==> config.mk <==
export PLATFORM = ihp-sg13g2
export DESIGN_NAME = cpu_sequencer
export DESIGN_NICKNAME = d
export VERILOG_FILES = /design/src/rtl/cpu_sequencer.sv
export SDC_FILE = /design/constraint.sdc
export NUM_CORES = 1
export LEC_CHECK = 0
export BUFFER_PORTS_ARGS = -buffer_cell sg13g2_buf_2
export CORE_AREA = 24 24 222 225
export CTS_BUF_LIST = sg13g2_buf_16
export CTS_CLUSTER_SIZE = 8
export DETAILED_ROUTE_END_ITERATION = 10
export DIE_AREA = 0 0 246 249
export PLACE_DENSITY_LB_ADDON = 0.3
export SLEW_MARGIN = 0
export SYNTH_ARGS = -nofsm -noshare
export SYNTH_HDL_FRONTEND = slang
export SYNTH_SLANG_ARGS = --single-unit
==> constraint.sdc <==
create_clock -name clk -period 2.5 [get_ports clk]
set_clock_uncertainty 0.1 [all_clocks]
set_input_delay 0.125 -clock clk [delete_from_list [all_inputs] [get_ports clk]]
set_output_delay 0.125 -clock clk [all_outputs]
set_load 0.02 [all_outputs]
==> src/rtl/cpu_sequencer.sv <==
// Multi-cycle control FSM: fetch, decode, execute, memory, writeback.
// Drives the register bank's selects, write strobe and next_pc.
module cpu_sequencer #(
  parameter bit MISALIGN_TRAP = 1'b1
) (
  input  logic        clk,
  input  logic        rst,
  input  logic [31:0] pc,
  output logic [31:0] next_pc,
  output logic [4:0]  rs1_select,
  output logic [4:0]  rs2_select,
  output logic [4:0]  rd_select,
  output logic        write_enable,
  output logic [31:0] rd,
  output logic [31:0] instr,
  output logic        imem_req,
  output logic [31:0] imem_addr,
  input  logic        imem_ready,
  input  logic [31:0] imem_rdata,
  output logic        dmem_req,
  output logic        dmem_we,
  input  logic        dmem_ready,
  input  logic [31:0] dmem_rdata,
  input  logic        is_load,
  input  logic        is_store,
  input  logic        writes_rd,
  input  logic [1:0]  wb_sel,
  input  logic        illegal,
  input  logic        halt_req,
  input  logic [31:0] alu_result,
  input  logic        branch_taken,
  input  logic [31:0] branch_target,
  output logic        trap,
  output logic        halted,
  output logic [31:0] instret
);

  typedef enum logic [2:0] {
    S_FETCH,
    S_DECODE,
    S_EXEC,
    S_MEM,
    S_WB,
    S_HALT
  } state_t;

  state_t      r_state;
  state_t      w_next;
  logic [31:0] r_instr;
  logic [31:0] r_load_data;
  logic [31:0] r_instret;
  logic        r_trap;

  logic [31:0] w_pc4;
  logic [31:0] w_raw_tgt;
  logic [31:0] w_target;
  logic        w_fetch_mis;
  logic        w_tgt_mis;
  logic        w_commit;
  logic        w_trap_set;

  assign w_pc4     = pc + 32'd4;
  assign w_raw_tgt = branch_taken ? branch_target : w_pc4;

  // Without trapping, misaligned addresses are silently word-aligned.
  assign w_target  = MISALIGN_TRAP ? w_raw_tgt
                                   : {w_raw_tgt[31:2], 2'b00};
  assign imem_addr = MISALIGN_TRAP ? pc : {pc[31:2], 2'b00};

  assign w_fetch_mis = MISALIGN_TRAP && (pc[1:0] != 2'b00);
  assign w_tgt_mis   = MISALIGN_TRAP && (w_raw_tgt[1:0] != 2'b00);

  assign instr      = r_instr;
  assign rs1_select = r_instr[19:15];
  assign rs2_select = r_instr[24:20];
  assign rd_select  = r_instr[11:7];
  assign trap       = r_trap;
  assign halted     = (r_state == S_HALT);
  assign instret    = r_instret;

  always_comb begin
    rd = alu_result;
    unique case (wb_sel)
      2'd1:    rd = r_load_data;
      2'd2:    rd = w_pc4;
      default: rd = alu_result;
    endcase
  end

  always_comb begin
    w_next       = r_state;
    imem_req     = 1'b0;
    dmem_req     = 1'b0;
    dmem_we      = 1'b0;
    write_enable = 1'b0;
    next_pc      = pc;
    w_commit     = 1'b0;
    w_trap_set   = 1'b0;
    unique case (r_state)
      S_FETCH: begin
        if (w_fetch_mis) begin
          w_next     = S_HALT;
          w_trap_set = 1'b1;
        end else begin
          imem_req = 1'b1;
          if (imem_ready) w_next = S_DECODE;
        end
      end
      S_DECODE: begin
        if (illegal) begin
          w_next     = S_HALT;
          w_trap_set = 1'b1;
        end else if (halt_req) begin
          w_next = S_HALT;
        end else begin
          w_next = S_EXEC;
        end
      end
      S_EXEC: begin
        w_next = (is_load || is_store) ? S_MEM : S_WB;
      end
      S_MEM: begin
        dmem_req = 1'b1;
        dmem_we  = is_store;
        if (dmem_ready) w_next = S_WB;
      end
      S_WB: begin
        if (w_tgt_mis) begin
          w_next     = S_HALT;
          w_trap_set = 1'b1;
        end else begin
          write_enable = writes_rd & ~is_store;
          next_pc      = w_target;
          w_commit     = 1'b1;
          w_next       = S_FETCH;
        end
      end
      S_HALT: begin
        w_next = S_HALT;
      end
      default: begin
        w_next = S_FETCH;
      end
    endcase
    // Reset dominates so nothing leaks out while the bank is resetting.
    if (rst) begin
      imem_req     = 1'b0;
      dmem_req     = 1'b0;
      dmem_we      = 1'b0;
      write_enable = 1'b0;
      next_pc      = pc;
      w_commit     = 1'b0;
      w_trap_set   = 1'b0;
    end
  end

  always_ff @(posedge clk) begin
    if (rst) begin
      r_state     <= S_FETCH;
      r_instr     <= '0;
      r_load_data <= '0;
      r_instret   <= '0;
      r_trap      <= 1'b0;
    end else begin
      r_state <= w_next;
      if (imem_req && imem_ready) r_instr <= imem_rdata;
      if (dmem_req && dmem_ready && is_load) r_load_data <= dmem_rdata;
      if (w_trap_set) r_trap <= 1'b1;
      if (w_commit) r_instret <= r_instret + 32'd1;
    end
  end

endmodule
==> run summary, run 1 <==
hold buffers post-CTS -> 63
FF-to-FF End -> r_load_data[22]
worst-path maximum fanout -> 8
IO Port Bufs -> 352
Max Clk Rate -> 451 MHz
setup TNS -> 0 ns
first-pass GRT wire length -> 66.4 mm
Worst-path clk slew -> 0.03 ns
Final Non-Filler Cells -> 1484
largest net degree at the start of global routing -> 17
Least-Margin Pin Slew -> 0.431 ns
slew margin rel. -> 0.828
register-to-register setup slack -> 0.66 ns
Worst setup EP type -> output port
Clock Latency Late Sink -> 0.22 ns
Crit path arrival time -> 1.99 ns
WL Metal2 -> 22.7 mm
area of the multi-input gates -> 7520 um^2
Synth top area share -> 0.354
wire length on Metal3 -> 22.0 mm
Remaining DRCs -> 0
initial antenna violation count -> 0
Post-CTS Resized -> 0
setup violators final -> 0
DR iter-0 viols -> 619
Peak VDD IR -> 5.42 mV
Post-CTS Setup Repair Bufs -> 0
crit share post-route -> 0.887
number of H-tree levels -> 4
RR Startpoint -> r_state[0]
post-route ant nets -> 0
P_leak -> 1.35 uW
drt pass-1 iters -> 5
synthesized cell area -> 13800 um^2
Reg2Reg Depth -> 8
CTS Buf Count -> 17
WS Path Type -> in -> out
routability cong. -> 0.624
YS warnings -> 1
commonest non-fill, non-tap cell in the layout -> buf_2
Synth Instances -> 992
pins over their fanout limit -> 1
sequential share of the synthesized area -> 0.354
post-synthesis area per instance -> 14.0 um^2
CTS tree -> built
clock sinks -> 100
crit path from -> rst
Die Y -> 249 um
Final #Nets -> 1646
RSZ-0062 raised after global routing -> no
post-DP HPWL -> 38.8 mm
WL/cell -> 31.4 um
Critical Path RT -> 2.28 ns
max cap viols -> 0
Fin Hold WS -> 0.0161 ns
commonest cells after routing, fill and taps aside -> buf_2, nand2_1, dfrbpq_1, tiehi, buf_1
failing checks -> fanout limit
Ports -> 353
Max clock buf depth -> 2
Hold Vio Cnt, Final -> 0
n_diodes -> 0
DR vias -> 8521
Area Growth Syn to Fin -> 37.7%
outcome -> complete, but fails checks
startpoint types -> input pin
# Taps -> 0
Hold/Removal Path Class -> in -> reg
CORE AREA -> 38900 um^2
Post-Route WL -> 46.6 mm
vias per cell -> 5.74
Cell Pwr Density -> 234 nW/um^2
Critical Path End -> next_pc[29]
layout cell share with drive strength beyond 1 -> 0.256
gr ovfl total -> 0
Fill cells -> 2302
die area -> 61300 um^2
register area -> 4900 um^2
die width -> 246 um
#FFs+latches synth -> 100
Area contributors post-synth -> dfrbpq_1, mux2_1, buf_1
Starting Density -> 0.356
Metal4 Routed Length -> 1.79 mm
Placed Instances -> 1392
cell row count -> 52
Slew Limit Fails -> 0
largest area contributor in the netlist -> dfrbpq_1
GR Util All Layers -> 0.0976
Yosys cell types -> 34
Root Buffer -> buf_16
vias in the first global route -> 8606
post-route minimum period -> 2.22 ns
## kinds of logic (layout without fill, tap and decap cells)
| family | Yosys count | after routing | share of synthesized area |
|---|---|---|---|
| multiplexers | 74 | 74 | 0.0970 |
| buffers and inverters | 178 | 571 | 0.103 |
| XOR/XNOR | 29 | 29 | 0.0304 |
| AND/OR/NAND/NOR | 453 | 453 | 0.299 |
| flip-flops | 100 | 100 | 0.354 |
| AO/OA/AOI/OAI | 157 | 157 | 0.117 |
| other | 1 | 100 | 0.000524 |
## how the worst min path moves through the flow
stage	startpoint	end	slack, ns	depth (start not counted)
final	dmem_rdata[9]	r_load_data[9]	0.02	3
after global routing	dmem_rdata[13]	r_load_data[13]	0.01	3
after CTS	dmem_rdata[9]	r_load_data[9]	0.004	3
after detailed placement	r_load_data[26]	r_load_data[26]	0.19	2
after global placement	r_load_data[23]	r_load_data[23]	0.19	2
after floorplan	dmem_rdata[0]	r_load_data[0]	0.13	2
## synth_stat cells (all sizes together)
cell type	n
and3	8
a221oi	23
dfrbpq	100
nand3b	1
buf	145
tiehi	1
or4	15
nor2b	58
nand4	33
nand2	110
or2	8
a22oi	24
xnor2	22
mux2	74
a21o	7
nand3	38
nand2b	7
nor4	22
o21ai	44
a21oi	59
nor2	81
and2	21
nor3	32
xor2	7
or3	8
inv	33
and4	11
## stage by stage
stage,worst slack [ns],total power [uW],utilization,instance area (um^2)
5_1_grt,0.123,4620,0.491,19100
4_1_cts,0.273,4490,0.491,19100
2_1_floorplan,1.04,2620,-,14600
6_report,0.282,4470,0.491,19100
3_3_place_gp,0.617,2890,0.443,17200
3_5_place_dp,0.553,2900,0.443,17200
## where the power goes
group	total (uW)	internal (uW)	switching, uW
Clock	1510	996	517
Sequential	2220	2210	17.0
Combinational	730	318	412
Total	4470	3520	946
## per-layer routing
layer / vias to the layer above / global-route usage / share of wire
Metal5: - / 0.00117 / 0.0034
Metal4: 11 / 0.00142 / 0.038
Metal3: 252 / 0.165 / 0.47
Metal2: 3915 / 0.230 / 0.49
Metal1: 4343 / - / -
## state kept, by name, summed over array words and instances (netlist names)
name         cells
instret         32
trap             1
r_state          3
r_load_data     32
instr           32
## area by class of cell
type / instances / share of cell area
Inverter: 33 / 0.00942
Multi-Input combinational cell: 713 / 0.394
Timing Repair Buffer: 509 / 0.257
Clock inverter: 12 / 0.00343
Clock buffer: 17 / 0.0404
Tie cell: 100 / 0.0381
Sequential cell: 100 / 0.257
## critical path, stage by stage
cell           delay (ns)
dlygate4sd3_1        0.36
buf_2                0.11
buf_1                0.16
or3_1                0.32
nor3_2               0.38
buf_1                0.25
nand2_1              0.11
nand3_1              0.05
buf_2                0.11
(Power assumes the default switching activity.)
==> run 2: changes to the inputs <==
==> constraint.sdc (replaced) <==
create_clock -name clk -period 1.9 [get_ports clk]
set_clock_uncertainty 0.1 [all_clocks]
set_input_delay 0.095 -clock clk [delete_from_list [all_inputs] [get_ports clk]]
set_output_delay 0.095 -clock clk [all_outputs]
set_load 0.02 [all_outputs]
==> run 2 against run 1 <==
  * Via count rose by 2.4%
  * Core utilization rose by 0.65 points
  * First-iteration DRC count rose by 12%
  * The flow still finishes with violations (fanout limit)
  * Cell count rose by 1.3%
  * Critical path type unchanged
  * Sequential share of layout area fell by 0.34 points
  * Worst setup slack got worse by 0.13 ns
  * Register-to-register slack got worse by 0.42 ns
  * Global-route usage barely moved
  * Clock-buffer cell count did not move
  * Clock power rose by 31%
  * Critical path depth fell by 2
==> run summary, run 2 (synthesis gave the netlist of run 1 again) <==
outcome -> complete, but fails checks (unchanged)
failing checks -> fanout limit (unchanged)
crit-path max cell delay -> 0.31 ns (was 0.38 ns)
RSZ-0062 raised after global routing -> no (unchanged)
GR Util All Layers -> 0.0973 (was 0.0976)
commonest cells after routing, fill and taps aside -> buf_2, nand2_1, dfrbpq_1, tiehi, buf_1 (unchanged)
Gate power share -> 0.166 (was 0.163)
routability cong. -> 0.628 (was 0.624)
slowest CP cell -> nor4_2 (was nor3_2)
Critical Path RT -> 1.70 ns (was 2.28 ns)
Max clock buf depth -> 2 (unchanged)
vias in the first global route -> 8752 (was 8606)
Post-Route WL -> 46.8 mm (was 46.6 mm)
CP Buf/Inv Count -> 2 (was 5)
post-DP HPWL -> 38.6 mm (was 38.8 mm)
pins over their fanout limit -> 1 (unchanged)
CTS Buf Count -> 17 (unchanged)
WS Path Type -> in -> out (unchanged)
max cap viols -> 0 (unchanged)
gr ovfl total -> 0 (unchanged)
Hold/Removal Path Class -> in -> reg (unchanged)
Peak VDD IR -> 7.42 mV (was 5.42 mV)
Top delay family on crit path -> simple AND/OR/NAND/NOR gates (was buffers and inverters)
drt pass-1 iters -> 6 (was 5)
Final Non-Filler Cells -> 1503 (was 1484)
Final #Nets -> 1665 (was 1646)
largest net degree at the start of global routing -> 17 (unchanged)
slew margin rel. -> 0.830 (was 0.828)
Slew Limit Fails -> 0 (unchanged)
Die Y -> 249 um (unchanged)
WL Metal2 -> 22.7 mm (about the same)
Max Clk Rate -> 572 MHz
DR iter-0 viols -> 695 (was 619)
crit share post-route -> 0.920
cell row count -> 52 (unchanged)
P_leak -> 1.33 uW (was 1.35 uW)
Clock Latency Late Sink -> 0.22 ns (about the same)
CORE AREA -> 38900 um^2 (unchanged)
vias per cell -> 5.80 (was 5.74)
commonest non-fill, non-tap cell in the layout -> buf_2 (unchanged)
first-pass GRT wire length -> 66.7 mm (was 66.4 mm)
Area Growth Syn to Fin -> 39.5% (was 37.7%)
Remaining DRCs -> 0 (unchanged)
register-to-register setup slack -> 0.24 ns (was 0.66 ns)
Core Util, Final -> 0.497 (was 0.491)
WL/cell -> 31.1 um (was 31.4 um)
Starting Density -> 0.356 (unchanged)
Reg power frac -> 0.497 (was 0.498)
startpoint types -> input pin (unchanged)
setup TNS -> 0 ns (unchanged)
die area -> 61300 um^2 (unchanged)
number of H-tree levels -> 4 (unchanged)
Net Sw Power -> 1240 uW (was 946 uW)
wire length on Metal3 -> 22.0 mm (about the same)
setup violators final -> 0 (unchanged)
Least-Margin Pin Slew -> 0.426 ns (was 0.431 ns)
Metal4 Routed Length -> 2.05 mm (was 1.79 mm)
Crit path arrival time -> 1.55 ns (was 1.99 ns)
DR vias -> 8722 (was 8521)
IO Port Bufs -> 352 (unchanged)
Ports -> 353 (unchanged)
Fin Hold WS -> 0.0661 ns (was 0.0161 ns)
initial antenna violation count -> 0 (unchanged)
Placed Instances -> 1400 (was 1392)
Worst-path clk slew -> 0.02 ns (was 0.03 ns)
CTS tree -> built (unchanged)
worst-path cell chain -> buf_2 -> nand4_1 -> nor4_2 -> nand4_1 -> xor2_1 -> o21ai_1 -> buf_2 (was dlygate4sd3_1 -> buf_2 -> buf_1 -> or3_1 -> nor3_2 -> buf_1 -> nand2_1 -> nand3_1 -> buf_2)
n_diodes -> 0 (unchanged)
post-route minimum period -> 1.75 ns
switching share of power -> 0.210 (was 0.212)
clock power share -> 0.337 (was 0.339)
Cell Pwr Density -> 304 nW/um^2 (was 234 nW/um^2)
Fill cells -> 2361 (was 2302)
worst-path maximum fanout -> 7 (was 8)
P_int -> 4640 uW (was 3520 uW)
layout cell share with drive strength beyond 1 -> 0.263 (was 0.256)
die width -> 246 um (unchanged)
post-route ant nets -> 0 (unchanged)
Hold Vio Cnt, Final -> 0 (unchanged)
# Taps -> 0 (unchanged)
Worst setup EP type -> output port (unchanged)
clock sinks -> 100 (unchanged)
Root Buffer -> buf_16 (unchanged)
==> run 2: area by class of cell <==
class | instances | area (um^2) | area share
multi-input cells | 713 | 7520 | 0.389
inverters | 33 | 180 | 0.00930
tie cells | 100 | 726 | 0.0376
clock inverters | 12 | 65.3 | 0.00338
clock buffers | 17 | 771 | 0.0399
flip-flops and latches | 100 | 4900 | 0.254
repair buffers | 528 | 5160 | 0.267
==> run 2: per-stage QoR <==
step                total power [uW]  setup slack (ns)  instance area, um^2
floorplan                       3440             0.437                14600
global placement                3810             0.213                17300
detailed placement              3820             0.183                17300
CTS                             5900           0.00490                19200
global route                    6070            0.0236                19300
finish                          5880             0.151                19300
==> run 2: worst paths after layout <==
check	from	endpoint	cells past startpoint
hold reg to reg	r_load_data[12]	r_load_data[12]	2
setup reg to reg	instret[16]	instret[23]	7
setup / recovery	pc[12]	rd[29]	7
hold / removal	rst	instret[13]	3
==> run 2: power by group through the flow <==
stage,Combinational [uW],Sequential [uW],Clock [uW]
floorplan,492,2950,0
global placement,866,2950,0
detailed placement,871,2950,0
CTS,959,2920,2020
global route,1050,2920,2090
finish,973,2920,1980
==> run 2: worst min-delay path, delay by kind of cell <==
kind	cells	cell delay (ns)
buffers and inverters	1	0.09
multiplexers	1	0.11
AND/OR/NAND/NOR	1	0.04
==> run 2: what timing repair did <==
action,CTS,global route
setup buffers,0,9
endpoints found under the setup margin,0,25
gates resized for setup,0,2
hold buffers,65,0
hold endpoints to repair,65,0
==> run 2: metal layers <==
layer,vias to the layer above,part of all wire,GRT usage
Metal3,260,0.47,0.165
Metal5,-,0.00064,0
Metal2,4079,0.48,0.227
Metal1,4375,-,-
Metal4,8,0.044,0.00418
==> run 3: changes to the inputs <==
--- a/config.mk
+++ b/config.mk
@@ -6,11 +6,13 @@
 export NUM_CORES = 1
 export LEC_CHECK = 0
 export BUFFER_PORTS_ARGS = -buffer_cell sg13g2_buf_2
-export CORE_AREA = 24 24 222 225
+export CELL_PAD_IN_SITES_DETAIL_PLACEMENT = 1
+export CELL_PAD_IN_SITES_GLOBAL_PLACEMENT = 1
+export CORE_AREA = 24 24 227 230
 export CTS_BUF_LIST = sg13g2_buf_16
 export CTS_CLUSTER_SIZE = 8
 export DETAILED_ROUTE_END_ITERATION = 10
-export DIE_AREA = 0 0 246 249
+export DIE_AREA = 0 0 251 254
 export PLACE_DENSITY_LB_ADDON = 0.3
 export SLEW_MARGIN = 0
 export SYNTH_ARGS = -nofsm -noshare
==> run 3 against run 2 <==
  * Critical path depth unchanged
  * Total power increased by 0.68%
  * Largest cell class unchanged
  * Sequential share of layout area decreased by 0.22 points
  * Largest power group unchanged
  * Final area increased by 0.86%
  * Via count increased by 1.2%
  * Register-to-register slack about the same
  * First-iteration DRC count decreased by 22%
  * The flow still finishes with violations (fanout limit)
  * Sequential power about the same
  * Highest routed layer unchanged
  * Clock-buffer cell count unchanged
  * Cell count increased by 1.3%
  * Fmax decreased by 0.45%
==> run summary, run 3 (synthesis gave the netlist of run 1 again) <==
Die Y -> 254 um (was 249 um)
number of H-tree levels -> 4 (unchanged)
post-route ant nets -> 0 (unchanged)
vias in the first global route -> 9232 (was 8752)
initial antenna violation count -> 0 (unchanged)
post-route minimum period -> 1.76 ns (was 1.75 ns)
gr ovfl total -> 0 (unchanged)
CTS tree -> built (unchanged)
Max clock buf depth -> 2 (unchanged)
Gate power share -> 0.171 (was 0.166)
Net Sw Power -> 1270 uW (was 1240 uW)
hold-critical path endpoint -> instret[7] (was instret[13])
clock sinks -> 100 (unchanged)
P_int -> 4650 uW (was 4640 uW)
drt pass-1 iters -> 5 (was 6)
Worst setup EP type -> output port (unchanged)
Max Clk Rate -> 569 MHz (was 572 MHz)
register-to-register setup slack -> 0.23 ns (was 0.24 ns)
Final Non-Filler Cells -> 1523 (was 1503)
CORE AREA -> 40600 um^2 (was 38900 um^2)
commonest non-fill, non-tap cell in the layout -> buf_2 (unchanged)
clock power share -> 0.336 (was 0.337)
crit path from -> r_state[1] (was pc[12])
die area -> 63800 um^2 (was 61300 um^2)
switching share of power -> 0.215 (was 0.210)
most frequent CP cell -> buf_2
Least-Margin Pin Slew -> 0.398 ns (was 0.426 ns)
crit share post-route -> 0.924 (was 0.920)
worst-path cell chain -> nand2b_2 -> or3_2 -> nor2_2 -> buf_2 -> nand3_1 -> a221oi_1 -> buf_2 (was buf_2 -> nand4_1 -> nor4_2 -> nand4_1 -> xor2_1 -> o21ai_1 -> buf_2)
routability cong. -> 0.602 (was 0.628)
hold depth -> 3 (unchanged)
P_leak -> 1.28 uW (was 1.33 uW)
DR iter-0 viols -> 539 (was 695)
Cell Pwr Density -> 304 nW/um^2 (about the same)
# Taps -> 0 (unchanged)
vias per cell -> 5.80 (about the same)
layout cell share with drive strength beyond 1 -> 0.259 (was 0.263)
largest net degree at the start of global routing -> 17 (unchanged)
cell row count -> 53 (was 52)
Starting Density -> 0.341 (was 0.356)
DR vias -> 8827 (was 8722)
post-DP HPWL -> 42.6 mm (was 38.6 mm)
register area -> 4900 um^2 (unchanged)
Ports -> 353 (unchanged)
max cap viols -> 0 (unchanged)
commonest cells after routing, fill and taps aside -> buf_2, buf_1, nand2_1 (was buf_2, nand2_1, dfrbpq_1, tiehi, buf_1)
Placed Instances -> 1414 (was 1400)
Fill cells -> 2964 (was 2361)
area of the multi-input gates -> 7520 um^2 (unchanged)
Crit path arrival time -> 1.56 ns (was 1.55 ns)
RR Startpoint -> instret[4] (was instret[16])
IO Port Bufs -> 352 (unchanged)
pins over their fanout limit -> 1 (unchanged)
Reg power frac -> 0.494 (was 0.497)
startpoint types -> register (was input pin)
worst-path maximum fanout -> 7 (unchanged)
first-pass GRT wire length -> 74.2 mm (was 66.7 mm)
Critical Path RT -> 1.70 ns (about the same)
Area Growth Syn to Fin -> 40.7% (was 39.5%)
crit-path max cell delay -> 0.26 ns (was 0.31 ns)
FF-to-FF End -> instret[23] (unchanged)
n_diodes -> 0 (unchanged)
WL/cell -> 34.5 um (was 31.1 um)
outcome -> complete, but fails checks (unchanged)
Final #Nets -> 1685 (was 1665)
slowest CP cell -> or3_2 (was nor4_2)
GR Util All Layers -> 0.106 (was 0.0973)
Reg2Reg Depth -> 6 (was 7)
Post-Route WL -> 52.6 mm (was 46.8 mm)
failing checks -> fanout limit (unchanged)
Hold Vio Cnt, Final -> 0 (unchanged)
Hold/Removal Path Class -> in -> reg (unchanged)
setup violators final -> 0 (unchanged)
Peak VDD IR -> 5.36 mV (was 7.42 mV)
Worst Hold Launch -> rst (unchanged)
Clock Latency Late Sink -> 0.23 ns (was 0.22 ns)
slew margin rel. -> 0.841 (was 0.830)
CTS Buf Count -> 17 (unchanged)
setup TNS -> 0 ns (unchanged)
Remaining DRCs -> 0 (unchanged)
WS Path Type -> reg -> out (was in -> out)
die width -> 251 um (was 246 um)
Slew Limit Fails -> 0 (unchanged)
Worst-path clk slew -> 0.03 ns (was 0.02 ns)
Root Buffer -> buf_16 (unchanged)
-- run 3: changes by cell type in the layout (fill, tap and decap cells not counted), sizes merged --
cell / change
buf: +20
-- run 3: layout make-up --
class                   count  area share
tie cells                 100      0.0372
inverters                  33     0.00922
clock buffers              17      0.0396
clock inverters            12     0.00335
repair buffers            548       0.273
multi-input cells         713       0.386
flip-flops and latches    100       0.251
-- run 3: layer usage --
metal / wire length, um / part of all wire / track usage
Metal2: 27700 / 0.53 / 0.263
Metal3: 22900 / 0.43 / 0.163
Metal4: 2030 / 0.039 / 0.00663
Metal5: 12 / 0.00023 / 0
-- run 3: worst max-delay path: cells and delay by family (launching register included) --
family,cells,cell delay [ns]
buffers and inverters,2,0.29
AND/OR/NAND/NOR,4,0.70
AO/OA/AOI/OAI,1,0.16
flip-flops,1,0.18
-- run 3: repair_timing --
| action | 4_1_cts | 5_1_grt |
|---|---|---|
| resized for setup | 0 | 3 |
| pin swaps | 1 | 4 |
| setup buffers | 2 | 13 |
| endpoints found under the setup margin | 10 | 23 |
| endpoints found under the hold margin | 65 | 0 |
| hold buffers | 65 | 0 |
-- run 3: worst max-delay path by stage --
stage             endpoint  slack [ns]  cells after the start
6_report       next_pc[31]        0.14                      7
5_1_grt        next_pc[31]       -0.02                      7
4_1_cts        next_pc[31]        0.03                      7
3_5_place_dp   next_pc[16]        0.11                      8
3_3_place_gp        rd[29]        0.18                      8
2_1_floorplan  instret[30]        0.44                      7
-- run 3: through the flow --
| stage | worst slack [ns] | util | hold WS, ns | cell area (um^2) | total power [uW] |
|---|---|---|---|---|---|
| 6_report | 0.144 | 0.480 | 0.0695 | 19500 | 5920 |
| 5_1_grt | -0.0243 | 0.480 | 0.00546 | 19500 | 6120 |
| 4_1_cts | 0.0317 | 0.478 | 0.0508 | 19400 | 5940 |
| 3_5_place_dp | 0.106 | 0.430 | 0.172 | 17400 | 3850 |
| 3_3_place_gp | 0.176 | 0.430 | 0.170 | 17400 | 3830 |
| 2_1_floorplan | 0.437 | - | 0.101 | 14600 | 3440 |
-- run 3: power groups by stage --
stage,clock (uW),combinational (uW),sequential [uW]
floorplan,0,492,2950
global placement,0,887,2940
detailed placement,0,900,2950
CTS,2030,992,2920
global route,2110,1090,2920
finish,1990,1010,2920
